This run uses the IHP SG13G2 PDK with a modified .lib file. The gates' delay, capacitance and power values were changed, so the results differ from those of the original IHP SG13G2. The other PDK files (.lef, .gds, wire RC) are unchanged.

===== src/rtl/cayde_pkg.sv =====
// Shared types for the cayde execute-stage ALU: op codes, FSM states and op helpers.
package cayde_pkg;

  typedef enum logic [3:0] {
    ALU_AND  = 4'b0000,
    ALU_OR   = 4'b0001,
    ALU_ADD  = 4'b0010,
    ALU_XOR  = 4'b0011,
    ALU_SUB  = 4'b0110,
    ALU_SLT  = 4'b0111,
    ALU_SLTU = 4'b1000,
    ALU_SLL  = 4'b1001,
    ALU_SRL  = 4'b1010,
    ALU_SRA  = 4'b1011
  } alu_op_t;

  typedef enum logic [1:0] {
    IDLE  = 2'd0,
    SHIFT = 2'd1,
    DONE  = 2'd2
  } alu_state_t;

  function automatic logic is_shift(input alu_op_t op);
    return (op == ALU_SLL) || (op == ALU_SRL) || (op == ALU_SRA);
  endfunction

endpackage


===== src/rtl/cayde_alu_comb.sv =====
// Single-cycle ALU ops; shifts and unknown codes yield zero here.
module cayde_alu_comb
  import cayde_pkg::*;
#(
  parameter int unsigned XLEN = 32
) (
  input  alu_op_t         op,
  input  logic [XLEN-1:0] a,
  input  logic [XLEN-1:0] b,
  output logic [XLEN-1:0] result_c
);

  always_comb begin
    result_c = '0;
    unique case (op)
      ALU_AND:  result_c = a & b;
      ALU_OR:   result_c = a | b;
      ALU_ADD:  result_c = a + b;
      ALU_XOR:  result_c = a ^ b;
      ALU_SUB:  result_c = a - b;
      ALU_SLT:  result_c = XLEN'($signed(a) < $signed(b));
      ALU_SLTU: result_c = XLEN'(a < b);
      default:  result_c = '0;
    endcase
  end

endmodule


===== src/rtl/cayde_alu_seq.sv =====
// Multi-cycle ALU: one-cycle logic/arith/compare ops, bit-serial shifts,
// valid/ready on both sides with a held result until the consumer drains it.
module cayde_alu_seq
  import cayde_pkg::*;
#(
  parameter int unsigned XLEN = 32,
  parameter int unsigned SHW  = $clog2(XLEN)
) (
  input  logic            clk,
  input  logic            rst,
  input  logic            in_valid,
  output logic            in_ready,
  input  logic [3:0]      op,
  input  logic [XLEN-1:0] a,
  input  logic [XLEN-1:0] b,
  output logic            out_valid,
  input  logic            out_ready,
  output logic [XLEN-1:0] result,
  output logic            zero,
  output logic            busy
);

  alu_state_t      state_q, state_d;
  alu_op_t         op_q, op_d;
  logic [XLEN-1:0] acc_q, acc_d;
  logic [SHW-1:0]  cnt_q, cnt_d;
  logic [XLEN-1:0] result_q, result_d;
  logic            zero_q, zero_d;
  logic            out_valid_q, out_valid_d;
  logic            in_ready_q, in_ready_d;
  logic            busy_q, busy_d;

  alu_op_t         op_in;
  logic [SHW-1:0]  shamt_in;
  logic            accept;
  logic [XLEN-1:0] comb_res;
  logic [XLEN-1:0] shifted;

  assign op_in    = alu_op_t'(op);
  assign shamt_in = b[SHW-1:0];
  assign accept   = in_valid && in_ready_q;

  cayde_alu_comb #(.XLEN(XLEN)) u_comb (
    .op       (op_in),
    .a        (a),
    .b        (b),
    .result_c (comb_res)
  );

  // One-bit step of the shift accumulator for the captured op
  always_comb begin
    shifted = acc_q;
    case (op_q)
      ALU_SLL: shifted = {acc_q[XLEN-2:0], 1'b0};
      ALU_SRL: shifted = {1'b0, acc_q[XLEN-1:1]};
      ALU_SRA: shifted = {acc_q[XLEN-1], acc_q[XLEN-1:1]};
      default: shifted = acc_q;
    endcase
  end

  // State and datapath registers
  always_ff @(posedge clk) begin
    if (rst) begin
      state_q     <= IDLE;
      op_q        <= ALU_AND;
      acc_q       <= '0;
      cnt_q       <= '0;
      result_q    <= '0;
      zero_q      <= 1'b0;
      out_valid_q <= 1'b0;
      in_ready_q  <= 1'b1;
      busy_q      <= 1'b0;
    end else begin
      state_q     <= state_d;
      op_q        <= op_d;
      acc_q       <= acc_d;
      cnt_q       <= cnt_d;
      result_q    <= result_d;
      zero_q      <= zero_d;
      out_valid_q <= out_valid_d;
      in_ready_q  <= in_ready_d;
      busy_q      <= busy_d;
    end
  end

  // Next-state logic
  always_comb begin
    state_d = state_q;
    unique case (state_q)
      IDLE: begin
        if (accept) begin
          state_d = (is_shift(op_in) && (shamt_in != '0)) ? SHIFT : DONE;
        end
      end
      SHIFT: begin
        if (cnt_q == SHW'(1)) state_d = DONE;
      end
      DONE: begin
        if (out_ready) state_d = IDLE;
      end
      default: state_d = IDLE;
    endcase
  end

  // Datapath updates and registered handshake flags derived from next state
  always_comb begin
    op_d        = op_q;
    acc_d       = acc_q;
    cnt_d       = cnt_q;
    result_d    = result_q;
    zero_d      = zero_q;
    out_valid_d = (state_d == DONE);
    in_ready_d  = (state_d == IDLE);
    busy_d      = (state_d != IDLE);
    unique case (state_q)
      IDLE: begin
        if (accept) begin
          op_d = op_in;
          if (is_shift(op_in) && (shamt_in != '0)) begin
            acc_d = a;
            cnt_d = shamt_in;
          end else if (is_shift(op_in)) begin
            result_d = a;
            zero_d   = (a == '0);
          end else begin
            result_d = comb_res;
            zero_d   = (comb_res == '0);
          end
        end
      end
      SHIFT: begin
        acc_d = shifted;
        cnt_d = cnt_q - SHW'(1);
        if (cnt_q == SHW'(1)) begin
          result_d = shifted;
          zero_d   = (shifted == '0);
        end
      end
      default: ;
    endcase
  end

  assign in_ready  = in_ready_q;
  assign out_valid = out_valid_q;
  assign result    = result_q;
  assign zero      = zero_q;
  assign busy      = busy_q;

endmodule


===== config.mk =====
export PLATFORM = ihp-sg13g2
export DESIGN_NAME = cayde_alu_seq
export DESIGN_NICKNAME = d
export VERILOG_FILES = /design/src/rtl/cayde_pkg.sv /design/src/rtl/cayde_alu_comb.sv /design/src/rtl/cayde_alu_seq.sv
export SDC_FILE = /design/constraint.sdc
export NUM_CORES = 1
export LEC_CHECK = 0
export BUFFER_PORTS_ARGS = -buffer_cell sg13g2_buf_2
export CAP_MARGIN = 15
export CORE_UTILIZATION = 55
export DETAILED_ROUTE_END_ITERATION = 12
export LIB_FILES = /design/modified/sg13g2_stdcell_typ_1p20V_25C.lib
export PLACE_DENSITY = 0.74
export SLEW_MARGIN = 30
export SYNTH_ARGS = -nofsm -noshare
export SYNTH_HDL_FRONTEND = slang
export SYNTH_SLANG_ARGS = --single-unit

===== constraint.sdc =====
create_clock -name clk -period 2.6 [get_ports clk]
set_input_delay 0.52 -clock clk [delete_from_list [all_inputs] [get_ports clk]]
set_output_delay 0.52 -clock clk [all_outputs]
set_load 0.005 [all_outputs]

===== ihp-sg13g2_excerpts/config.mk =====
# Some lines of ihp-sg13g2/config.mk
# The design's config.mk overrides what is set with ?=.
export DONT_USE_CELLS += \
sg13g2_lgcp_1 \
sg13g2_sighold \
sg13g2_slgcp_1 \
sg13g2_dfrbp_2
export CORE_MARGIN ?= 17.5
export PLACE_DENSITY ?= 0.65
export MIN_ROUTING_LAYER    ?= Metal2
export MAX_ROUTING_LAYER    ?= Metal5

===== ihp-sg13g2_excerpts/tech.lef =====
# Some lines of ihp-sg13g2/lef/sg13g2_tech.lef
LAYER Metal2
  TYPE ROUTING ;
  DIRECTION VERTICAL ;
  PITCH 0.48 ;
  WIDTH 0.20 ;
END Metal2
LAYER Metal3
  TYPE ROUTING ;
  DIRECTION HORIZONTAL ;
  PITCH 0.42 ;
  WIDTH 0.20 ;
END Metal3
LAYER Metal4
  TYPE ROUTING ;
  DIRECTION VERTICAL ;
  PITCH 0.48 ;
  WIDTH 0.20 ;
END Metal4
LAYER Metal5
  TYPE ROUTING ;
  DIRECTION HORIZONTAL ;
  PITCH 0.42 ;
  WIDTH 0.20 ;
END Metal5
# Some lines of ihp-sg13g2/lef/sg13g2_stdcell.lef
SITE CoreSite
  CLASS CORE ;
  SIZE 0.48 BY 3.78 ;
END CoreSite

===== ihp-sg13g2_excerpts/setRC.tcl =====
# Some lines of ihp-sg13g2/setRC.tcl
# Resistance in kohm and capacitance in pF, per um of wire. Final timing uses extracted values instead.
set_layer_rc -layer Metal2 -resistance 2.53519E-03 -capacitance 1.69121E-04
set_layer_rc -layer Metal3 -resistance 1.54329E-03 -capacitance 1.82832E-04
set_layer_rc -layer Metal4 -resistance 6.31424E-04 -capacitance 1.66454E-04
set_layer_rc -layer Metal5 -resistance 6.84051E-04 -capacitance 8.57431E-05
set_wire_rc -signal -resistance 2.07259E-03 -capacitance 1.73072E-04
set_wire_rc -clock -resistance 2.48603E-03 -capacitance 1.44812E-04

===== ihp-sg13g2_excerpts/modified/cells.lib =====
/* modified .lib: these are not the original PDK's values */
/* Excerpt of the modified library that the flow read. Cells: for some kinds of gate, the type with
   the most total area after synthesis (run 1). Some cells of the worst setup path after layout (run
   1) are included. Delay tables are given for some arcs of that path, cut to the rows and columns
   near its slews and loads. Of an arc's conditions, only those that set its delay on the path are
   kept. Further tables are examples, with their first few index points only. Other cells,
   attributes and tables are omitted. */
/* /design/modified/sg13g2_stdcell_typ_1p20V_25C.lib (modified) */
library (sg13g2_stdcell_typ_1p20V_25C) {
  delay_model : table_lookup;
  capacitive_load_unit (1,pf);
  leakage_power_unit : "1pW";
  time_unit : "1ns";
  voltage_unit : "1V";
  nom_voltage : 1.2;
  power_lut_template (POWER_7x7ds1) {
    variable_1 : input_transition_time;
    variable_2 : total_output_net_capacitance;
  }
  lu_table_template (TIMING_DELAY_7x7ds1) {
    variable_1 : input_net_transition;
    variable_2 : total_output_net_capacitance;
  }
  power_lut_template (passive_POWER_7x1ds1) {
    variable_1 : input_transition_time;
  }
  cell (sg13g2_a21oi_1) {
    area : 9.072;
    cell_leakage_power : 66.3967;
    pin (Y) {
      direction : "output";
      function : "!((A1*A2)+B1)";
      internal_power () {
        related_pin : "B1";
        rise_power (POWER_7x7ds1) {
          index_1 ("0.0186, 0.0966");
          index_2 ("0.001, 0.0234");
          values ( \
            "0.00233707, 0.00280336", \
            "0.00227512, 0.00254401" \
          );
        }
      }
    }
    pin (A1) {
      direction : "input";
      capacitance : 0.00406879;
      rise_capacitance : 0.00403099;
      fall_capacitance : 0.00410659;
    }
    pin (A2) {
      direction : "input";
      capacitance : 0.00411681;
      rise_capacitance : 0.00417936;
      fall_capacitance : 0.00405427;
    }
    pin (B1) {
      direction : "input";
      capacitance : 0.00388569;
      rise_capacitance : 0.00398088;
      fall_capacitance : 0.00379052;
    }
  }
  cell (sg13g2_a221oi_1) {
    area : 14.5152;
    pin (Y) {
      direction : "output";
      function : "!((A1*A2)+(B1*B2)+C1)";
      timing () {
        related_pin : "B1";
        timing_sense : negative_unate;
        timing_type : combinational;
        when : "(A1 * !A2 * B2 * !C1)";
        cell_fall (TIMING_DELAY_7x7ds1) {
          index_1 ("0.0186, 0.0966, 0.174");
          index_2 ("0.001, 0.0234");
          values ( \
            "0.0292472, 0.0899475", \
            "0.0494305, 0.117035", \
            "0.0622783, 0.140941" \
          );
        }
      }
    }
    pin (A1) {
      direction : "input";
      capacitance : 0.00400484;
      rise_capacitance : 0.00397069;
      fall_capacitance : 0.004039;
    }
    pin (A2) {
      direction : "input";
      capacitance : 0.00405333;
      rise_capacitance : 0.00411853;
      fall_capacitance : 0.00398816;
    }
    pin (B1) {
      direction : "input";
      capacitance : 0.00394812;
      rise_capacitance : 0.00393688;
      fall_capacitance : 0.00395935;
    }
    pin (B2) {
      direction : "input";
      capacitance : 0.0040778;
      rise_capacitance : 0.00416509;
      fall_capacitance : 0.00399052;
    }
    pin (C1) {
      direction : "input";
      capacitance : 0.00385547;
      rise_capacitance : 0.00396005;
      fall_capacitance : 0.00375088;
    }
  }
  cell (sg13g2_and2_1) {
    area : 9.072;
    cell_leakage_power : 64.6767;
    pin (X) {
      direction : "output";
      function : "(A*B)";
    }
    pin (A) {
      direction : "input";
      capacitance : 0.00335618;
      rise_capacitance : 0.00335857;
      fall_capacitance : 0.00335378;
    }
    pin (B) {
      direction : "input";
      capacitance : 0.00334768;
      rise_capacitance : 0.00341814;
      fall_capacitance : 0.00327722;
    }
  }
  cell (sg13g2_and3_1) {
    area : 12.7008;
    pin (X) {
      direction : "output";
      function : "(A*B*C)";
      timing () {
        related_pin : "A";
        timing_sense : positive_unate;
        timing_type : combinational;
        cell_rise (TIMING_DELAY_7x7ds1) {
          index_1 ("0.0186, 0.0966, 0.174, 0.3294");
          index_2 ("0.001, 0.0234");
          values ( \
            "0.0683243, 0.125786", \
            "0.092492, 0.150342", \
            "0.110085, 0.169102", \
            "0.135625, 0.196401" \
          );
        }
      }
    }
    pin (A) {
      direction : "input";
      capacitance : 0.00334715;
      rise_capacitance : 0.00333775;
      fall_capacitance : 0.00335654;
    }
    pin (B) {
      direction : "input";
      capacitance : 0.00331902;
      rise_capacitance : 0.00337462;
      fall_capacitance : 0.00326342;
    }
    pin (C) {
      direction : "input";
      capacitance : 0.00332967;
      rise_capacitance : 0.00340113;
      fall_capacitance : 0.00325822;
    }
  }
  cell (sg13g2_buf_1) {
    area : 7.2576;
    cell_leakage_power : 63.9839;
    pin (X) {
      direction : "output";
      function : "A";
      timing () {
        related_pin : "A";
        timing_sense : positive_unate;
        timing_type : combinational;
        cell_rise (TIMING_DELAY_7x7ds1) {
          index_1 ("0.174, 0.3294");
          index_2 ("0.0234, 0.039");
          values ( \
            "0.0990518, 0.124319", \
            "0.117568, 0.142788" \
          );
        }
      }
    }
    pin (A) {
      direction : "input";
      capacitance : 0.00269343;
      rise_capacitance : 0.00272835;
      fall_capacitance : 0.00265852;
    }
  }
  cell (sg13g2_dfrbpq_1) {
    area : 48.9888;
    cell_leakage_power : 245.048;
    pin (Q) {
      direction : "output";
      function : "IQ";
      timing () {
        related_pin : "CLK";
        timing_sense : non_unate;
        timing_type : rising_edge;
        cell_rise (TIMING_DELAY_7x7ds1) {
          index_1 ("0.0186, 0.0966, 0.174");
          index_2 ("0.001, 0.0234");
          values ( \
            "0.107855, 0.152874", \
            "0.133779, 0.179194", \
            "0.151491, 0.196822" \
          );
        }
      }
    }
    pin (CLK) {
      direction : "input";
      capacitance : 0.00307434;
      rise_capacitance : 0.00329598;
      fall_capacitance : 0.00281577;
      internal_power () {
        rise_power (passive_POWER_7x1ds1) {
          index_1 ("0.0186, 0.0966");
          values ( \
            "0.0108259, 0.0104473" \
          );
        }
      }
    }
    pin (D) {
      direction : "input";
      capacitance : 0.00157578;
      rise_capacitance : 0.00156458;
      fall_capacitance : 0.00158699;
    }
    pin (RESET_B) {
      direction : "input";
      capacitance : 0.00564619;
      rise_capacitance : 0.00565721;
      fall_capacitance : 0.005637;
    }
    ff (IQ,IQN) {
      clear : "RESET_B'";
      clocked_on : "CLK";
      next_state : "D";
    }
  }
  cell (sg13g2_inv_1) {
    area : 5.4432;
    cell_leakage_power : 47.2524;
    pin (Y) {
      direction : "output";
      function : "!(A)";
      timing () {
        related_pin : "A";
        timing_sense : negative_unate;
        timing_type : combinational;
        cell_rise (TIMING_DELAY_7x7ds1) {
          index_1 ("0.0186, 0.0966");
          index_2 ("0.001, 0.0234");
          values ( \
            "0.0195365, 0.0806521", \
            "0.0378417, 0.12101" \
          );
        }
      }
    }
    pin (A) {
      direction : "input";
      capacitance : 0.00295347;
      rise_capacitance : 0.00300678;
      fall_capacitance : 0.00290018;
    }
  }
  cell (sg13g2_mux2_1) {
    area : 18.144;
    cell_leakage_power : 125.633;
    pin (X) {
      direction : "output";
      function : "(!S*A0)+(S*A1)";
      timing () {
        related_pin : "S";
        timing_sense : negative_unate;
        timing_type : combinational;
        when : "(A0 * !A1)";
        cell_fall (TIMING_DELAY_7x7ds1) {
          index_1 ("0.0186, 0.0966");
          index_2 ("0.001, 0.0234, 0.039");
          values ( \
            "0.0845503, 0.124857, 0.146895", \
            "0.104915, 0.145178, 0.16729" \
          );
        }
      }
    }
    pin (A0) {
      direction : "input";
      capacitance : 0.00308641;
      rise_capacitance : 0.00313354;
      fall_capacitance : 0.00303927;
    }
    pin (A1) {
      direction : "input";
      capacitance : 0.00320192;
      rise_capacitance : 0.00324886;
      fall_capacitance : 0.00315498;
    }
    pin (S) {
      direction : "input";
      capacitance : 0.00560584;
      rise_capacitance : 0.00565721;
      fall_capacitance : 0.00555447;
    }
  }
  cell (sg13g2_nand2_1) {
    area : 7.2576;
    cell_leakage_power : 41.4353;
    pin (Y) {
      direction : "output";
      function : "!(A*B)";
      internal_power () {
        related_pin : "B";
        rise_power (POWER_7x7ds1) {
          index_1 ("0.0186, 0.0966");
          index_2 ("0.001, 0.0234");
          values ( \
            "0.00164961, 0.00177438", \
            "0.0015206, 0.00165926" \
          );
        }
      }
    }
    pin (A) {
      direction : "input";
      capacitance : 0.00363627;
      rise_capacitance : 0.00368883;
      fall_capacitance : 0.00358372;
    }
    pin (B) {
      direction : "input";
      capacitance : 0.00375243;
      rise_capacitance : 0.003901;
      fall_capacitance : 0.00360385;
    }
  }
  cell (sg13g2_nand4_1) {
    area : 10.8864;
    pin (Y) {
      direction : "output";
      function : "!(A*B*C*D)";
      timing () {
        related_pin : "A";
        timing_sense : negative_unate;
        timing_type : combinational;
        cell_fall (TIMING_DELAY_7x7ds1) {
          index_1 ("0.0186, 0.0966, 0.174, 0.3294");
          index_2 ("0.001, 0.0234, 0.039");
          values ( \
            "0.0371424, 0.153537, 0.233165", \
            "0.0541345, 0.175176, 0.255102", \
            "0.0661069, 0.196784, 0.277214", \
            "0.0832423, 0.235836, 0.320267" \
          );
        }
      }
    }
    pin (A) {
      direction : "input";
      capacitance : 0.0036175;
      rise_capacitance : 0.00365711;
      fall_capacitance : 0.00357787;
    }
    pin (B) {
      direction : "input";
      capacitance : 0.00379303;
      rise_capacitance : 0.00391479;
      fall_capacitance : 0.00367125;
    }
    pin (C) {
      direction : "input";
      capacitance : 0.00381663;
      rise_capacitance : 0.00395441;
      fall_capacitance : 0.00367885;
    }
    pin (D) {
      direction : "input";
      capacitance : 0.00377917;
      rise_capacitance : 0.0039328;
      fall_capacitance : 0.00362555;
    }
  }
  cell (sg13g2_nor2_1) {
    area : 7.2576;
    cell_leakage_power : 37.3156;
    pin (Y) {
      direction : "output";
      function : "!(A+B)";
    }
    pin (A) {
      direction : "input";
      capacitance : 0.00419614;
      rise_capacitance : 0.00415681;
      fall_capacitance : 0.00423547;
    }
    pin (B) {
      direction : "input";
      capacitance : 0.0040283;
      rise_capacitance : 0.00413002;
      fall_capacitance : 0.00392657;
    }
  }
  cell (sg13g2_nor2b_1) {
    area : 9.072;
    pin (Y) {
      direction : "output";
      function : "!(A+!B_N)";
      timing () {
        related_pin : "B_N";
        timing_sense : positive_unate;
        timing_type : combinational;
        cell_fall (TIMING_DELAY_7x7ds1) {
          index_1 ("0.0186, 0.0966, 0.174");
          index_2 ("0.001, 0.0234, 0.039");
          values ( \
            "0.0571608, 0.109531, 0.143478", \
            "0.0895541, 0.14307, 0.177092", \
            "0.109662, 0.16413, 0.198216" \
          );
        }
      }
    }
    pin (A) {
      direction : "input";
      capacitance : 0.0040344;
      rise_capacitance : 0.00413638;
      fall_capacitance : 0.00393242;
    }
    pin (B_N) {
      direction : "input";
      capacitance : 0.00312698;
      rise_capacitance : 0.00316866;
      fall_capacitance : 0.00308532;
    }
  }
  cell (sg13g2_o21ai_1) {
    area : 9.072;
    cell_leakage_power : 68.3856;
    pin (Y) {
      direction : "output";
      function : "!((A1+A2)*B1)";
      timing () {
        related_pin : "A1";
        timing_sense : negative_unate;
        timing_type : combinational;
        cell_rise (TIMING_DELAY_7x7ds1) {
          index_1 ("0.0186, 0.0966, 0.174");
          index_2 ("0.001, 0.0234, 0.039");
          values ( \
            "0.0441154, 0.147594, 0.218449", \
            "0.0629299, 0.168981, 0.240024", \
            "0.0751634, 0.187285, 0.258587" \
          );
        }
      }
    }
    pin (A1) {
      direction : "input";
      capacitance : 0.00343898;
      rise_capacitance : 0.00353346;
      fall_capacitance : 0.0033445;
    }
    pin (A2) {
      direction : "input";
      capacitance : 0.00340741;
      rise_capacitance : 0.00359809;
      fall_capacitance : 0.00321673;
    }
    pin (B1) {
      direction : "input";
      capacitance : 0.00327382;
      rise_capacitance : 0.00336561;
      fall_capacitance : 0.00318203;
    }
  }
  cell (sg13g2_or2_1) {
    area : 9.072;
    cell_leakage_power : 64.3412;
    pin (X) {
      direction : "output";
      function : "(A+B)";
    }
    pin (A) {
      direction : "input";
      capacitance : 0.00239469;
      rise_capacitance : 0.00238552;
      fall_capacitance : 0.00240384;
    }
    pin (B) {
      direction : "input";
      capacitance : 0.00222821;
      rise_capacitance : 0.00227849;
      fall_capacitance : 0.00217791;
    }
  }
  cell (sg13g2_or4_1) {
    area : 14.5152;
    pin (X) {
      direction : "output";
      function : "(A+B+C+D)";
      timing () {
        related_pin : "A";
        timing_sense : positive_unate;
        timing_type : combinational;
        cell_fall (TIMING_DELAY_7x7ds1) {
          index_1 ("0.0186, 0.0966");
          index_2 ("0.001, 0.0234");
          values ( \
            "0.102479, 0.150311", \
            "0.116881, 0.164701" \
          );
        }
      }
    }
    pin (A) {
      direction : "input";
      capacitance : 0.00251021;
      rise_capacitance : 0.00252299;
      fall_capacitance : 0.00249744;
    }
    pin (B) {
      direction : "input";
      capacitance : 0.00242224;
      rise_capacitance : 0.00245628;
      fall_capacitance : 0.0023882;
    }
    pin (C) {
      direction : "input";
      capacitance : 0.00239046;
      rise_capacitance : 0.00243991;
      fall_capacitance : 0.00234102;
    }
    pin (D) {
      direction : "input";
      capacitance : 0.00231082;
      rise_capacitance : 0.00241197;
      fall_capacitance : 0.00220967;
    }
  }
  cell (sg13g2_tiehi) {
    area : 7.2576;
    cell_leakage_power : 19.7425;
    pin (L_HI) {
      direction : "output";
      function : "1";
    }
  }
  cell (sg13g2_xnor2_1) {
    area : 14.5152;
    cell_leakage_power : 148.023;
    pin (Y) {
      direction : "output";
      function : "!(A^B)";
      timing () {
        related_pin : "A";
        timing_sense : non_unate;
        timing_type : combinational;
        cell_rise (TIMING_DELAY_7x7ds1) {
          index_1 ("0.0186, 0.0966, 0.174");
          index_2 ("0.001, 0.0234, 0.039");
          values ( \
            "0.0407971, 0.139811, 0.20726", \
            "0.0614534, 0.163937, 0.231659", \
            "0.0742854, 0.184775, 0.253082" \
          );
        }
      }
    }
    pin (A) {
      direction : "input";
      capacitance : 0.00803916;
      rise_capacitance : 0.00808662;
      fall_capacitance : 0.0079917;
    }
    pin (B) {
      direction : "input";
      capacitance : 0.00727628;
      rise_capacitance : 0.00730674;
      fall_capacitance : 0.00724582;
    }
  }
}

(results with the modified .lib)
Word-level counts from Yosys, hierarchy flattened

Index checks and enable logic that the tools add are counted.

Output and inout bits: 36
Word-level logic and storage cells: 76
Bits of input ports: 72
Register bits: 79

Equality and inequality tests: 20
Multiplexer cells: 23
Bitwise logic cells: 3
Reduce and logical (&&, ||, !) cells: 16
Magnitude comparators: 2
Add/sub/neg operators: 3

Operators with widths:

| cell                                                                  | count |
|---|---|
| 32-bit case mux with 7 select lines                                   | 1 |
| 32-bit two-way mux                                                    | 6 |
| 32-bit case mux with 2 select lines                                   | 2 |
| 32-bit logical NOT                                                    | 3 |
| 32-bit case mux with 3 select lines                                   | 1 |
| 32-bit < comparator                                                   | 2 |
| 32-bit adder                                                          | 1 |
| 32-bit AND                                                            | 1 |
| 32-bit OR                                                             | 1 |
| 32-bit subtractor                                                     | 1 |
| 32-bit XOR                                                            | 1 |
| 4-bit equality test, second input constant                            | 7 |
| 5-bit two-way mux                                                     | 2 |
| 5-bit case mux with 2 select lines                                    | 1 |
| 4-bit by 2-bit equality test with 1-bit output, second input constant | 2 |
| 4-bit by 3-bit equality test with 1-bit output, second input constant | 2 |
| 2-bit two-way mux                                                     | 4 |
| 2-bit != test, second input constant                                  | 4 |
| 2-bit case mux with 3 select lines                                    | 1 |
| 5-bit by 1-bit equality test with 1-bit output, second input constant | 1 |
| 5-bit nonzero test                                                    | 1 |
| 5-bit by 1-bit subtractor with 5-bit output, second input constant    | 1 |
| 2-bit equality test, second input constant                            | 2 |
| 4-bit by 1-bit equality test with 1-bit output, second input constant | 1 |
| other kinds (11)                                                      | 18 |

Longest topological paths before layout

Gate-level depths: netlist (run 1).

Word-level depth: 8
Depth in mapped cells: 20
Depth with buffers taken out: 14

Cells and area by module

From an unflattened synthesis (run 1), not the netlist that was laid out.

Cell total of the unflattened synthesis: 1536
Area total of the unflattened synthesis: 18370.2 µm²

By module, submodules not included:

| module         | seq. area each (µm²) | cells each | area an instance (µm²) | times used |
|---|---|---|---|---|
| cayde_alu_seq  | 3821.1               | 706        | 10276.2                | 1 |
| cayde_alu_comb | 0.0                  | 830        | 8094.0                 | 1 |

Worst setup path after synthesis (run 1)

Ideal clock, no wire load.

Path kind: input -> register
Start: input b[8]
End: register zero_q (netlist: zero)
Path buffers: 4
Slack: 0.325 ns
Arrival: 2.197 ns
Cell stages on the path: 18
Data required time: 2.521 ns
Library setup time: 0.079 ns
Cells stage by stage: buf_2 -> nand2b_1 -> a221oi_1 -> or3_1 -> nor4_2 -> nand4_1 -> buf_4 -> a221oi_1 -> buf_2 -> a21o_2 -> buf_4 -> mux2_1 -> or4_1 -> nor4_1 -> nand4_1 -> nor4_2 -> and3_1 -> a21o_1

Word-level cells in the longest chain between the ends: 7
Elaborated cells between the ends (all ways): 13
Classes of those cells: 2 x add/sub; 2 x order compare; 5 x mux; 3 x bitwise; 1 x reduce/logical

Ends and longest elaborated chain:

| item                                      | RTL line             | text |
|---|---|---|
| from (decl)                               | cayde_alu_seq.sv:15  | `input logic [XLEN-1:0] b,` |
| 32-bit subtractor (tied with other cells) | cayde_alu_comb.sv:20 | `ALU_SUB: result_c = a - b;` |
| 32-bit case mux with 7 select lines *     | cayde_alu_comb.sv:15 | `unique case (op)` |
| 32-bit logical NOT *                      | cayde_alu_seq.sv:127 | `zero_d = (comb_res == '0);` |
| 1-bit two-way mux *                       | cayde_alu_seq.sv:122 | `end else if (is_shift(op_in)) begin` |
| 1-bit two-way mux *                       | cayde_alu_seq.sv:119 | `if (is_shift(op_in) && (shamt_in != '0)) begin` |
| 1-bit two-way mux *                       | cayde_alu_seq.sv:117 | `if (accept) begin` |
| 1-bit case mux with 2 select lines *      | cayde_alu_seq.sv:115 | `unique case (state_q)` |
| to (signal assigned)                      | cayde_alu_seq.sv:79  | `zero_q <= zero_d;` |
| to (decl)                                 | cayde_alu_seq.sv:28  | `logic zero_q, zero_d;` |

Every way passes the cells marked *; elsewhere a longest branch is shown, timed or not. The select of a mux whose other input is x is not followed.
A chain may end at the register's enable or synchronous reset.

Worst setup path in the final report (run 1)

Start: input a[4]
End: register zero_q (netlist: zero)

Word-level cells in the longest chain between the ends: 7
Elaborated cells between the ends (all ways): 14
Classes of those cells: 2 x add/sub; 2 x order compare; 5 x mux; 3 x bitwise; 2 x reduce/logical

Ends and longest elaborated chain:

| item                                      | RTL line             | text |
|---|---|---|
| from (decl)                               | cayde_alu_seq.sv:14  | `input logic [XLEN-1:0] a,` |
| 32-bit subtractor (tied with other cells) | cayde_alu_comb.sv:20 |  |
| 32-bit case mux with 7 select lines       | cayde_alu_comb.sv:15 |  |
| 32-bit logical NOT                        | cayde_alu_seq.sv:127 |  |
| 1-bit two-way mux *                       | cayde_alu_seq.sv:122 |  |
| 1-bit two-way mux *                       | cayde_alu_seq.sv:119 |  |
| 1-bit two-way mux *                       | cayde_alu_seq.sv:117 |  |
| 1-bit case mux with 2 select lines *      | cayde_alu_seq.sv:115 |  |

Marks and branches as above.

Cells and area after synthesis (run 1), for the excerpt's cell types

Instances and area:

| cell                          | count | area (µm²) |
|---|---|---|
| dfrbpq_1                      | 78    | 3821.1 |
| a21oi_1                       | 187   | 1696.5 |
| nand2_1                       | 222   | 1611.2 |
| buf_1                         | 186   | 1349.9 |
| nor2_1                        | 162   | 1175.7 |
| o21ai_1                       | 126   | 1143.1 |
| a221oi_1                      | 70    | 1016.1 |
| xnor2_1                       | 30    | 435.5 |
| and2_1                        | 45    | 408.2 |
| nand4_1                       | 35    | 381.0 |
| inv_1                         | 62    | 337.5 |
| nor2b_1                       | 34    | 308.4 |
| mux2_1                        | 14    | 254.0 |
| or2_1                         | 27    | 244.9 |
| or4_1                         | 10    | 145.2 |
| and3_1                        | 10    | 127.0 |
| tiehi                         | 1     | 7.3 |
| types not in the excerpt (20) | 397   | 4350.0 |
| all cells                     | 1696  | 18812.6 |

Cell delays on the worst setup path of the routed design (run 1)

With extracted wires. A load is pins plus wire; the timer also models wire resistance, so a delay can differ from the table's value at that load.

Path kind: input -> register
Arrival at the input port: 0.5200 ns

Arcs:

| cell     | timing arc | edges      | wire delay to the input (ns) | slew at the input (ns) | fanout | load capacitance (pF) | arc delay (ns) | output arrival (ns) |
|---|---|---|---|---|---|---|---|---|
| buf_2    | A->X       | fall->fall | 0.0000                       | 0.0001                 | 4      | 0.0158                | 0.0418         | 0.5618 |
| nor2b_1  | B_N->Y     | fall->fall | 0.0002                       | 0.0207                 | 3      | 0.0226                | 0.1083         | 0.6703 |
| a21oi_2  | A2->Y      | fall->rise | 0.0002                       | 0.0780                 | 4      | 0.0225                | 0.0876         | 0.7581 |
| a221oi_1 | B1->Y      | rise->fall | 0.0003                       | 0.0748                 | 2      | 0.0211                | 0.1024         | 0.8609 |
| nor4_2   | D->Y       | fall->rise | 0.0005                       | 0.1034                 | 2      | 0.0195                | 0.1950         | 1.0564 |
| buf_1    | A->X       | rise->rise | 0.0004                       | 0.2127                 | 5      | 0.0305                | 0.1150         | 1.1718 |
| a21oi_2  | A2->Y      | rise->fall | 0.0002                       | 0.0758                 | 5      | 0.0280                | 0.0781         | 1.2501 |
| a221oi_1 | A2->Y      | fall->rise | 0.0006                       | 0.0687                 | 4      | 0.0282                | 0.2433         | 1.4939 |
| a21o_2   | A2->X      | rise->rise | 0.0008                       | 0.2580                 | 6      | 0.0397                | 0.1522         | 1.6468 |
| mux2_1   | S->X       | rise->fall | 0.0008                       | 0.0632                 | 1      | 0.0046                | 0.1027         | 1.7504 |
| or4_1    | A->X       | fall->fall | 0.0000                       | 0.0240                 | 2      | 0.0125                | 0.1279         | 1.8784 |
| nor4_1   | B->Y       | fall->rise | 0.0003                       | 0.0396                 | 1      | 0.0061                | 0.1731         | 2.0518 |
| nand4_1  | A->Y       | rise->fall | 0.0001                       | 0.1660                 | 1      | 0.0174                | 0.1595         | 2.2114 |
| nor4_2   | C->Y       | fall->rise | 0.0005                       | 0.1501                 | 1      | 0.0057                | 0.1508         | 2.3626 |
| and3_1   | A->X       | rise->rise | 0.0001                       | 0.1170                 | 1      | 0.0048                | 0.1069         | 2.4696 |
| a21o_1   | A2->X      | rise->rise | 0.0000                       | 0.0304                 | 1      | 0.0030                | 0.0614         | 2.5310 |

Arrival: 2.5311 ns
Data required time: 2.6959 ns
Slack: 0.1649 ns

(results with the modified .lib)
==> reports/qor.csv, run 1 <==
stage,metric,value,unit
outcome,status,"complete, but fails checks",
outcome,failing checks,fanout limit,
synth,sequential share of the synthesized area,20.3,%
clocking,"Clk Latency, worst-skew pair",180,ps
die,initial core utilization,56.3,%
worst_hold_path,HP Class,flip-flop to flip-flop,
setup_path,CP max stage cell,a221oi_1,
die,core box area,33400,um^2
clocking,Longest Clk Path Bufs,2,
clocking,root buffer cell,buf_8,
die,die width,220,um
setup_path,CP Launch Type,input port,
sta,Tmin final,2440,ps
synth,largest family of logic cells by synthesized area,simple AND/OR/NAND/NOR gates,
final_layout,Final nets,1958,
routing,Via Count,13300,
sta,pins over their fanout limit,1,
routing,Remaining DRCs,0,
clocking,PostCTS Resize Cnt,0,
final_layout,share of cells above drive strength 1,7.69,%
power,Leakage,346,nW
place,gp weighted congestion,0.551,
routing,Total Routed Length,53000,um
final_layout,Synth-to-Final Area Change,11.0,%
synth,Yosys cell types,37,
place,Detail Placement HPWL,43400,um
die,die area,48400,um^2
power,Peak VDD IR,8.19,mV
routing,DR WL/cell,28.1,um
synth,synthesized area per cell,11.1,um^2
routing,antenna-violating nets left,0,
global_route,GRT Residual Overflow,0,
synth,Yosys warnings,1,
synth,Compound-Gate Fraction of Synth Area,26.8,%
global_route,largest net degree at the start of global routing,17,
clocking,# hold bufs at CTS,0,
setup_path,critical-path cell list,"buf_2, nor2b_1, a21oi_2, a221oi_1, nor4_2, buf_1, a21oi_2, a221oi_1, a21o_2, mux2_1, or4_1, nor4_1, nand4_1, nor4_2, and3_1, a21o_1",
final_layout,area occupied by multi-input gates,13000,um^2
global_route,first-pass GRT wire length,82600,um
sta,Max Slew Vio Count,0,
routing,drt pass-1 iters,6,
run,Max-Cap Viols,0,
final_layout,Reg area,3820,um^2
synth,#FFs+latches synth,78,
clocking,H-tree depth,4,
routing,DRT iter0 DRCs,1234,
setup_path,CP Capture Type,flip-flop,
die,Tapcells,0,
synth,"Primary FF master, synth",dfrbpq_1,
sta,fmax,411,MHz
sta,Worst Tran Pin Value,420,ps
final_layout,Layout Utilization,62.5,%
setup_path,Worst Path Max Fanout,6,
global_route,Metal3 global-route usage,22.4,%
synth,Synth Instances,1696,
sta,final period utilization,93.7,%
sta,RSZ-0062 raised after global routing,false,
synth,Simple-Gate Fraction of Synth Area,37.2,%
setup_path,CP required,2700,ps
clocking,setup bufs post-CTS,0,
die,die height,220,um
die,row count,48,
power,PwrDens,209,nW/um^2
sta,final hold vios,0,
final_layout,Antenna Cells,0,
global_route,Metal4 usage,0.981,%
sta,Max-Slew Margin vs Limit,83.3,%
sta,TNS Setup,0,ps
synth,mux share of post-synthesis cell area,1.35,%
clocking,clock tree from TritonCTS,done,
die,I/O pin count,108,
setup_path,"slowest stage delay, CP",240,ps
global_route,initial antenna violation count,0,
place,Port Buf Inserts,107,
clocking,CTS Buf Count,17,
synth,post-synthesis xor/xnor area fraction,3.70,%
synth,Post-Syn Area,18800,um^2
setup_path,CP Data Arrival Time,2530,ps
sta,Setup Skew,14.3,ps
clocking,"CTS clk-pin slew, worst paths",20,ps
routing,Vias/cell,7.04,
clocking,clk sinks,78,
final_layout,Fill cells,1969,
global_route,total track usage,14.4,%
setup_path,Crit Path Class,input port to flip-flop,
global_route,routing usage on Metal2,35.5,%
global_route,vias in the first global route,12400,
sta,final setup fails,0,
global_route,Top Usage Layer GRT,Metal2,
[flip-flops by register name, indices dropped and copies added (netlist names)]
| signal | cells |
|---|---|
| acc_q | 32 |
| state_q | 2 |
| cnt_q | 5 |
| zero | 1 |
| in_ready | 1 |
| result | 32 |
| busy | 1 |
| op_q | 4 |
[logic make-up (layout without fill, tap and decap cells)]
| family | Yosys count | after routing |
|---|---|---|
| and+or+nand+nor | 796 | 796 |
| AOI/OAI and AO/OA | 487 | 487 |
| buffers and inverters | 272 | 385 |
| DFF | 78 | 78 |
| xor gates and xnor gates | 48 | 48 |
| muxes | 14 | 14 |
| other | 1 | 78 |
[layer usage]
metal,wire length [um],part of all wire [%]
Metal3,23200,44
Metal5,460,0.87
Metal4,5190,9.8
Metal2,24100,46
[Yosys cell counts, types with 13 or more instances]
cell type	count	area (um^2)
a21o_1	28	356
a21oi_1	187	1700
a221oi_1	70	1020
a22oi_1	73	792
and2_1	45	408
buf_1	186	1350
buf_2	13	118
dfrbpq_1	78	3820
inv_1	62	337
mux2_1	14	254
nand2_1	222	1610
nand2b_1	48	435
nand3_1	59	535
nand3b_1	14	178
nand4_1	35	381
nor2_1	162	1180
nor2b_1	34	308
nor3_1	56	508
nor4_1	41	446
o21ai_1	126	1140
or2_1	27	245
or3_1	15	191
xnor2_1	30	435
xor2_1	18	261
[placed cells by master (no fill, tap or decap), types with 5 or more instances in the layout]
master,instances
a21o_1,28
a21oi_1,187
a221oi_1,70
a22oi_1,73
and2_1,45
and3_1,10
and4_1,9
buf_1,190
buf_16,16
buf_2,115
dfrbpq_1,78
inv_1,62
mux2_1,14
nand2_1,222
nand2b_1,48
nand3_1,59
nand3b_1,14
nand4_1,35
nor2_1,162
nor2b_1,34
nor3_1,56
nor4_1,41
nor4_2,5
o21ai_1,126
or2_1,27
or3_1,15
or4_1,10
tiehi,78
xnor2_1,30
xor2_1,18
[worst max-delay path, delay by kind of cell]
kind | cells | cell delay (ps)
and+or+nand+nor | 7 | 1020
AOI/OAI and AO/OA | 6 | 720
buffers and inverters | 2 | 160
muxes | 1 | 100
[layout make-up]
type                       instances  area share, %
multi-input combinational       1345           62.2
sequential                        78           18.3
timing repair buffer             303           11.5
clock buffer                      19           3.67
tie                               78           2.71
inverter                          63           1.65
[worst paths after layout]
path / start / end / slack, ps / cells past startpoint
min reg2reg: result[23] / result[23] / 200 / 2
max reg2reg: cnt_q[0] / zero / 540 / 14
min: result[23] / result[23] / 200 / 2
max: a[4] / zero / 160 / 16
[power breakdown]
part	switching [mW]	internal, mW
Sequential	0.0465	1.70
Clock	0.485	0.928
Combinational	0.821	0.378
[stage by stage]
| step | hold slack [ps] | std cells | power [mW] | area [um^2] | setup WS [ps] |
|---|---|---|---|---|---|
| after detailed placement | 192 | 1867 | 2.92 | 20100 | 71.4 |
| after CTS | 196 | 1886 | 4.35 | 20900 | 259 |
| after global routing | 201 | 1886 | 4.54 | 20900 | 79.2 |
| after global placement | 192 | 1867 | 2.90 | 20100 | 110 |
| final | 196 | 1886 | 4.36 | 20900 | 165 |
| after floorplan | 187 | 1773 | 2.60 | 19400 | 325 |
No activity file was read; power rests on OpenSTA's default activity.
==> run 2, diff against run 1 <==
--- a/config.mk
+++ b/config.mk
@@ -7,10 +7,12 @@
 export LEC_CHECK = 0
 export BUFFER_PORTS_ARGS = -buffer_cell sg13g2_buf_2
 export CAP_MARGIN = 15
-export CORE_UTILIZATION = 55
+export CELL_PAD_IN_SITES_DETAIL_PLACEMENT = 0
+export CELL_PAD_IN_SITES_GLOBAL_PLACEMENT = 1
+export CORE_UTILIZATION = 47
 export DETAILED_ROUTE_END_ITERATION = 12
 export LIB_FILES = /design/modified/sg13g2_stdcell_typ_1p20V_25C.lib
-export PLACE_DENSITY = 0.74
+export PLACE_DENSITY_LB_ADDON = 0.1
 export SLEW_MARGIN = 30
 export SYNTH_ARGS = -nofsm -noshare
 export SYNTH_HDL_FRONTEND = slang
(results with the modified .lib)
==> run 2 against run 1 <==
  * The run still ends with fanout limit unresolved
  * Final area shrank 0.16%
  * Clock power about the same
  * Via count down 3.2%
  * Sequential share of layout area hardly changed
  * Critical path depth did not move
  * Critical endpoint unchanged
  * Largest power group unchanged
==> reports/qor.csv, run 2 (synthesized netlist as in run 1, its figures left out) <==
stage,metric,value,unit,change
outcome,status,"complete, but fails checks",,
outcome,failing checks,fanout limit,,
routing,Vias/cell,6.83,,-2.9%
sta,RSZ-0062 raised after global routing,false,,
sta,Setup Skew,13.2,ps,-1.07 ps
routing,DR WL/cell,29.3,um,+4.2%
routing,DRT iter0 DRCs,1173,,-4.9%
setup_path,R2R depth,15,,+1
clocking,root buffer cell,buf_8,,
global_route,first-pass GRT wire length,84800,um,+2.7%
run,Max-Cap Viols,0,,unchanged
final_layout,Layout Cells excl Fill,1881,,-0.27%
routing,top routing layer in use,Metal5,,
setup_path,CP Capture Type,flip-flop,,
clocking,Longest Clk Path Bufs,2,,unchanged
die,die area,55300,um^2,+14%
place,Place WS,29.5,ps,-41.9 ps
final_layout,design area,20900,um^2,-0.16%
global_route,vias in the first global route,12200,,-0.96%
die,die height,235,um,+6.9%
setup_path,Crit Path Class,input port to flip-flop,,
sta,final setup fails,0,,unchanged
setup_path,Reg2Reg Setup Slack,450,ps,-90 ps
routing,drt pass-1 iters,6,,unchanged
clocking,# hold bufs at CTS,0,,unchanged
sta,final period utilization,93.8,%,+0.19 points
global_route,largest net degree at the start of global routing,17,,unchanged
setup_path,reg2reg end,zero,,
power,Logic pwr share,27.5,%,about the same
place,Detail Placement HPWL,45400,um,+4.5%
die,Tapcells,0,,unchanged
routing,Metal2 WL,26800,um,+11%
die,core box area,39200,um^2,+17%
power,PwrDens,209,nW/um^2,+0.16%
setup_path,Worst Path Max Fanout,6,,unchanged
routing,Via Count,12900,,-3.2%
final_layout,Antenna Cells,0,,unchanged
routing,Remaining DRCs,0,,unchanged
sta,pins over their fanout limit,1,,unchanged
clocking,clk sinks,78,,unchanged
global_route,GRT Residual Overflow,0,,unchanged
final_layout,Synth-to-Final Area Change,10.9,%,
sta,Max-Slew Margin vs Limit,83.1,%,-0.16 points
final_layout,Final nets,1953,,-0.26%
final_layout,share of cells above drive strength 1,7.81,%,+0.13 points
die,row count,52,,+8.3%
sta,final hold vios,0,,unchanged
final_layout,Layout Utilization,53.1,%,-9.3 points
clocking,clock tree from TritonCTS,done,,
setup_path,CP Data Arrival Time,2540,ps,about the same
global_route,initial antenna violation count,0,,unchanged
global_route,total track usage,13.1,%,-1.3 points
sta,Final WS setup,160,ps,-4.93 ps
routing,Metal3 Wirelength,24400,um,+5.1%
sta,Max Slew Vio Count,0,,unchanged
setup_path,r2r startpoint,cnt_q[0],,
routing,antenna-violating nets left,0,,unchanged
worst_hold_path,hold_sp,result[29],,
sta,Tmin final,2440,ps,+4.93 ps
sta,TNS Setup,0,ps,unchanged
setup_path,CP Launch Type,input port,,
place,DP Area,20100,um^2,-0.16%
final_layout,"commonest non-fill, non-tap cell in the layout",nand2_1,,
power,Net Sw Frac,31.0,%,about the same
power,clock power share,32.3,%,about the same
power,Leakage,463,nW,+34%
clocking,"CTS clk-pin slew, worst paths",20,ps,about the same
place,gp weighted congestion,0.518,,-5.9%
place,Port Buf Inserts,107,,unchanged
power,sequential share of power,40.1,%,about the same
clocking,"Clk Latency, worst-skew pair",180,ps,about the same
worst_hold_path,Hold EP,result[29],,
routing,Metal4 WL post-DR,3650,um,-30%
power,P_sw,1.35,mW,+0.10%
clocking,PostCTS Resize Cnt,0,,unchanged
power,Peak VDD IR,4.98,mV,-39%
sta,Worst Tran Pin Value,424,ps,+4.11 ps
die,initial core utilization,47.9,%,-8.3 points
place,dpl cells,1862,,-0.27%
die,I/O pin count,108,,unchanged
clocking,setup bufs post-CTS,0,,unchanged
clocking,H-tree depth,4,,unchanged
die,die width,235,um,+6.9%
worst_hold_path,Hold Path Depth,2,,unchanged
power,Int Pwr,3.01,mW,about the same
routing,Total Routed Length,55100,um,+3.9%
clocking,CTS Buf Count,17,,unchanged
worst_hold_path,HP Class,flip-flop to flip-flop,,
sta,fmax,410,MHz,-0.20%
final_layout,"commonest non-fill, non-tap cells in the layout","nand2_1 (222), a21oi_1 (187), buf_1 (183)",,
setup_path,CP required,2700,ps,about the same
## run 2: cell count changes in the layout (fill, tap and decap cells not counted), sizes merged
cell  delta
buf      -5
## run 2: power groups by stage
stage	registers (mW)	logic, mW	clock network, mW
3_3_place_gp	1.76	1.17	0
6_report	1.75	1.20	1.41
5_1_grt	1.76	1.32	1.47
3_5_place_dp	1.76	1.18	0
4_1_cts	1.75	1.18	1.42
2_1_floorplan	1.74	0.863	0
## run 2: final cells by class
cell class | count | area, um^2
multi-input cells | 1345 | 13000
fillers | 2495 | 18400
tie cells | 78 | 566
repair buffers | 298 | 2370
flip-flops and latches | 78 | 3820
inverters | 63 | 345
clock buffers | 19 | 767
## run 2: worst max path at each step
stage          from    to  slack [ps]
4_1_cts        b[0]  zero         230
2_1_floorplan  b[8]  zero         320
3_5_place_dp   b[0]  zero          30
3_3_place_gp   b[0]  zero           6
6_report       b[0]  zero         160
5_1_grt        b[7]  zero          60
## run 2: critical path, stage by stage
cell and delay (ps):
buf_2 60, nor2b_1 130, a221oi_1 90, o21ai_1 120, nand2_1 120, and4_1 90, nor4_1 180, nand4_1 120
nor4_1 270, nand4_1 150, nor4_1 230, nand4_1 90, buf_1 70, nor4_2 130, and3_1 110, a21o_1 60
## run 2: layer usage
layer | vias up | GRT usage (%)
Metal1 | 6291 | -
Metal2 | 5982 | 32.8
Metal3 | 566 | 20.7
Metal4 | 12 | 0.0315
Metal5 | - | 0.0632
## run 2: through the flow
| stage | power [mW] | hold slack (ps) |
|---|---|---|
| floorplan | 2.60 | 187 |
| global placement | 2.93 | 193 |
| detailed placement | 2.94 | 196 |
| CTS | 4.35 | 198 |
| global route | 4.55 | 207 |
| finish | 4.36 | 198 |
==> run 3, diff against run 2 <==
--- a/config.mk
+++ b/config.mk
@@ -9,7 +9,7 @@
 export CAP_MARGIN = 15
 export CELL_PAD_IN_SITES_DETAIL_PLACEMENT = 0
 export CELL_PAD_IN_SITES_GLOBAL_PLACEMENT = 1
-export CORE_UTILIZATION = 47
+export CORE_UTILIZATION = 45
 export DETAILED_ROUTE_END_ITERATION = 12
 export LIB_FILES = /design/modified/sg13g2_stdcell_typ_1p20V_25C.lib
 export PLACE_DENSITY_LB_ADDON = 0.1
(results with the modified .lib)
==> run 3 against run 2 <==
  * The run still ends with fanout limit unresolved
  * First-iteration DRC count decreased by 9.4%
  * Total power increased by 0.42%
  * Clock power about the same
  * Fmax increased by 0.19%
==> reports/qor.csv, run 3 (synthesized netlist as in run 1, its figures left out) <==
stage,metric,value,unit,change
outcome,status,"complete, but fails checks",,
outcome,failing checks,fanout limit,,
global_route,total track usage,12.9,%,-0.23 points
routing,Metal4 WL post-DR,3280,um,-10%
setup_path,CP Launch Type,input port,,
setup_path,CP Data Arrival Time,2530,ps,about the same
sta,Worst Tran Pin Value,362,ps,-62.0 ps
die,die width,239,um,+1.9%
die,die area,57400,um^2,+3.8%
power,Int Pwr,3.01,mW,about the same
die,core box area,40900,um^2,+4.1%
clocking,"CTS clk-pin slew, worst paths",20,ps,about the same
setup_path,"slowest stage delay, CP",210,ps,-60 ps
clocking,setup bufs post-CTS,0,,unchanged
sta,final hold vios,0,,unchanged
clocking,clock tree from TritonCTS,done,,
routing,Total Routed Length,56400,um,+2.5%
setup_path,CP max stage cell,a221oi_1,,
setup_path,CP Capture Type,flip-flop,,
sta,Setup Skew,9.57,ps,-3.64 ps
clocking,PostCTS Resize Cnt,0,,unchanged
final_layout,Final nets,1960,,+0.36%
power,Net Sw Frac,31.3,%,+0.26 points
die,I/O pin count,108,,unchanged
power,P_sw,1.37,mW,+1.3%
sta,fmax,411,MHz,+0.19%
setup_path,Worst Path Max Fanout,8,,+2
final_layout,Synth-to-Final Area Change,11.1,%,
clocking,clk sinks,78,,unchanged
place,Port Buf Inserts,107,,unchanged
clocking,H-tree depth,4,,unchanged
sta,Tmin final,2440,ps,-4.55 ps
power,PwrDens,210,nW/um^2,+0.21%
place,gp weighted congestion,0.515,,-0.64%
power,Peak VDD IR,9.71,mV,+95%
sta,TNS Setup,0,ps,unchanged
routing,drt pass-1 iters,5,,-1
routing,DR WL/cell,29.9,um,+2.1%
final_layout,Layout Utilization,51.1,%,-2.0 points
global_route,initial antenna violation count,0,,unchanged
die,initial core utilization,46.0,%,-1.9 points
final_layout,"commonest non-fill, non-tap cell in the layout",nand2_1,,
clocking,CTS Buf Count,17,,unchanged
routing,antenna-violating nets left,0,,unchanged
routing,Metal3 Wirelength,25800,um,+5.6%
clocking,# hold bufs at CTS,0,,unchanged
sta,Max-Slew Margin vs Limit,85.6,%,+2.5 points
power,Leakage,495,nW,+6.8%
routing,Vias/cell,6.79,,-0.61%
sta,RSZ-0062 raised after global routing,false,,
final_layout,Antenna Cells,0,,unchanged
die,row count,53,,+1.9%
routing,Metal2 WL,27400,um,+2.0%
place,DP Area,20100,um^2,+0.22%
clocking,root buffer cell,buf_8,,
setup_path,Crit Path Class,input port to flip-flop,,
power,sequential share of power,39.9,%,-0.2 points
clocking,Longest Clk Path Bufs,2,,unchanged
die,Tapcells,0,,unchanged
routing,Remaining DRCs,0,,unchanged
global_route,first-pass GRT wire length,86000,um,+1.4%
power,Logic pwr share,27.6,%,about the same
run,Max-Cap Viols,0,,unchanged
setup_path,CP required,2690,ps,about the same
sta,final setup fails,0,,unchanged
sta,Max Slew Vio Count,0,,unchanged
sta,final period utilization,93.7,%,-0.18 points
setup_path,critical-path cell list,"buf_2, nor2b_1, a221oi_1, o21ai_1, a21o_1, nand4_1, a221oi_1, a21o_2, mux2_1, or4_1, nor4_1, nand4_1, buf_1, nor4_2, and3_1, a21o_1",,
routing,Via Count,12800,,-0.24%
worst_hold_path,HP Class,flip-flop to flip-flop,,
final_layout,share of cells above drive strength 1,7.57,%,-0.24 points
power,total power,4.38,mW,+0.42%
place,Detail Placement HPWL,45900,um,+1.1%
routing,DRT iter0 DRCs,1063,,-9.4%
global_route,vias in the first global route,12500,,+2.0%
die,die height,239,um,+1.9%
power,clock power share,32.4,%,about the same
clocking,"Clk Latency, worst-skew pair",180,ps,about the same
global_route,largest net degree at the start of global routing,17,,unchanged
final_layout,"commonest non-fill, non-tap cells in the layout","nand2_1 (222), buf_1 (194), a21oi_1 (187)",,
global_route,GRT Residual Overflow,0,,unchanged
final_layout,design area,20900,um^2,+0.21%
sta,pins over their fanout limit,1,,unchanged
## run 3: cell count changes in the layout (fill, tap and decap cells not counted)
cell | previous run | this run
buf_2 | 117 | 113
buf_1 | 183 | 194
## run 3: power groups by stage
stage / combinational [mW] / sequential [mW] / clock (mW)
after floorplan: 0.863 / 1.74 / 0
after global placement: 1.18 / 1.76 / 0
after detailed placement: 1.19 / 1.76 / 0
after CTS: 1.19 / 1.75 / 1.44
after global routing: 1.33 / 1.76 / 1.48
final: 1.21 / 1.75 / 1.42
## run 3: area by class of cell
cell class	count	area, um^2
fill	2664	20000
multi-input combinational	1345	13000
sequential	78	3820
timing repair buffer	305	2410
clock buffer	19	767
tie	78	566
inverter	63	345
## run 3: critical path, delay by kind of cell
kind	cells	cell delay [ps]
AO/OA/AOI/OAI	6	860
buffers and inverters	2	130
multiplexers	1	100
AND/OR/NAND/NOR	7	920
## run 3: final timing paths
check,start,end,slack [ps],cells after the start
max,b[0],zero,160,16
min,result[23],result[23],190,2
max reg2reg,cnt_q[0],zero,570,15
min reg2reg,result[23],result[23],190,2
## run 3: routing by layer
metal	GRT usage (%)	vias up	part of all wire, %
Metal1	-	6306	-
Metal3	20.7	496	46
Metal4	0.290	2	5.8
Metal5	0	-	0.021
Metal2	31.7	6016	49
## run 3: metrics by stage
stage | instances | worst slack [ps] | hold WS [ps]
finish | 1888 | 164 | 195
global route | 1888 | 38.3 | 213
CTS | 1888 | 194 | 197
detailed placement | 1869 | 30.3 | 194
global placement | 1869 | 31.4 | 193
floorplan | 1773 | 325 | 187
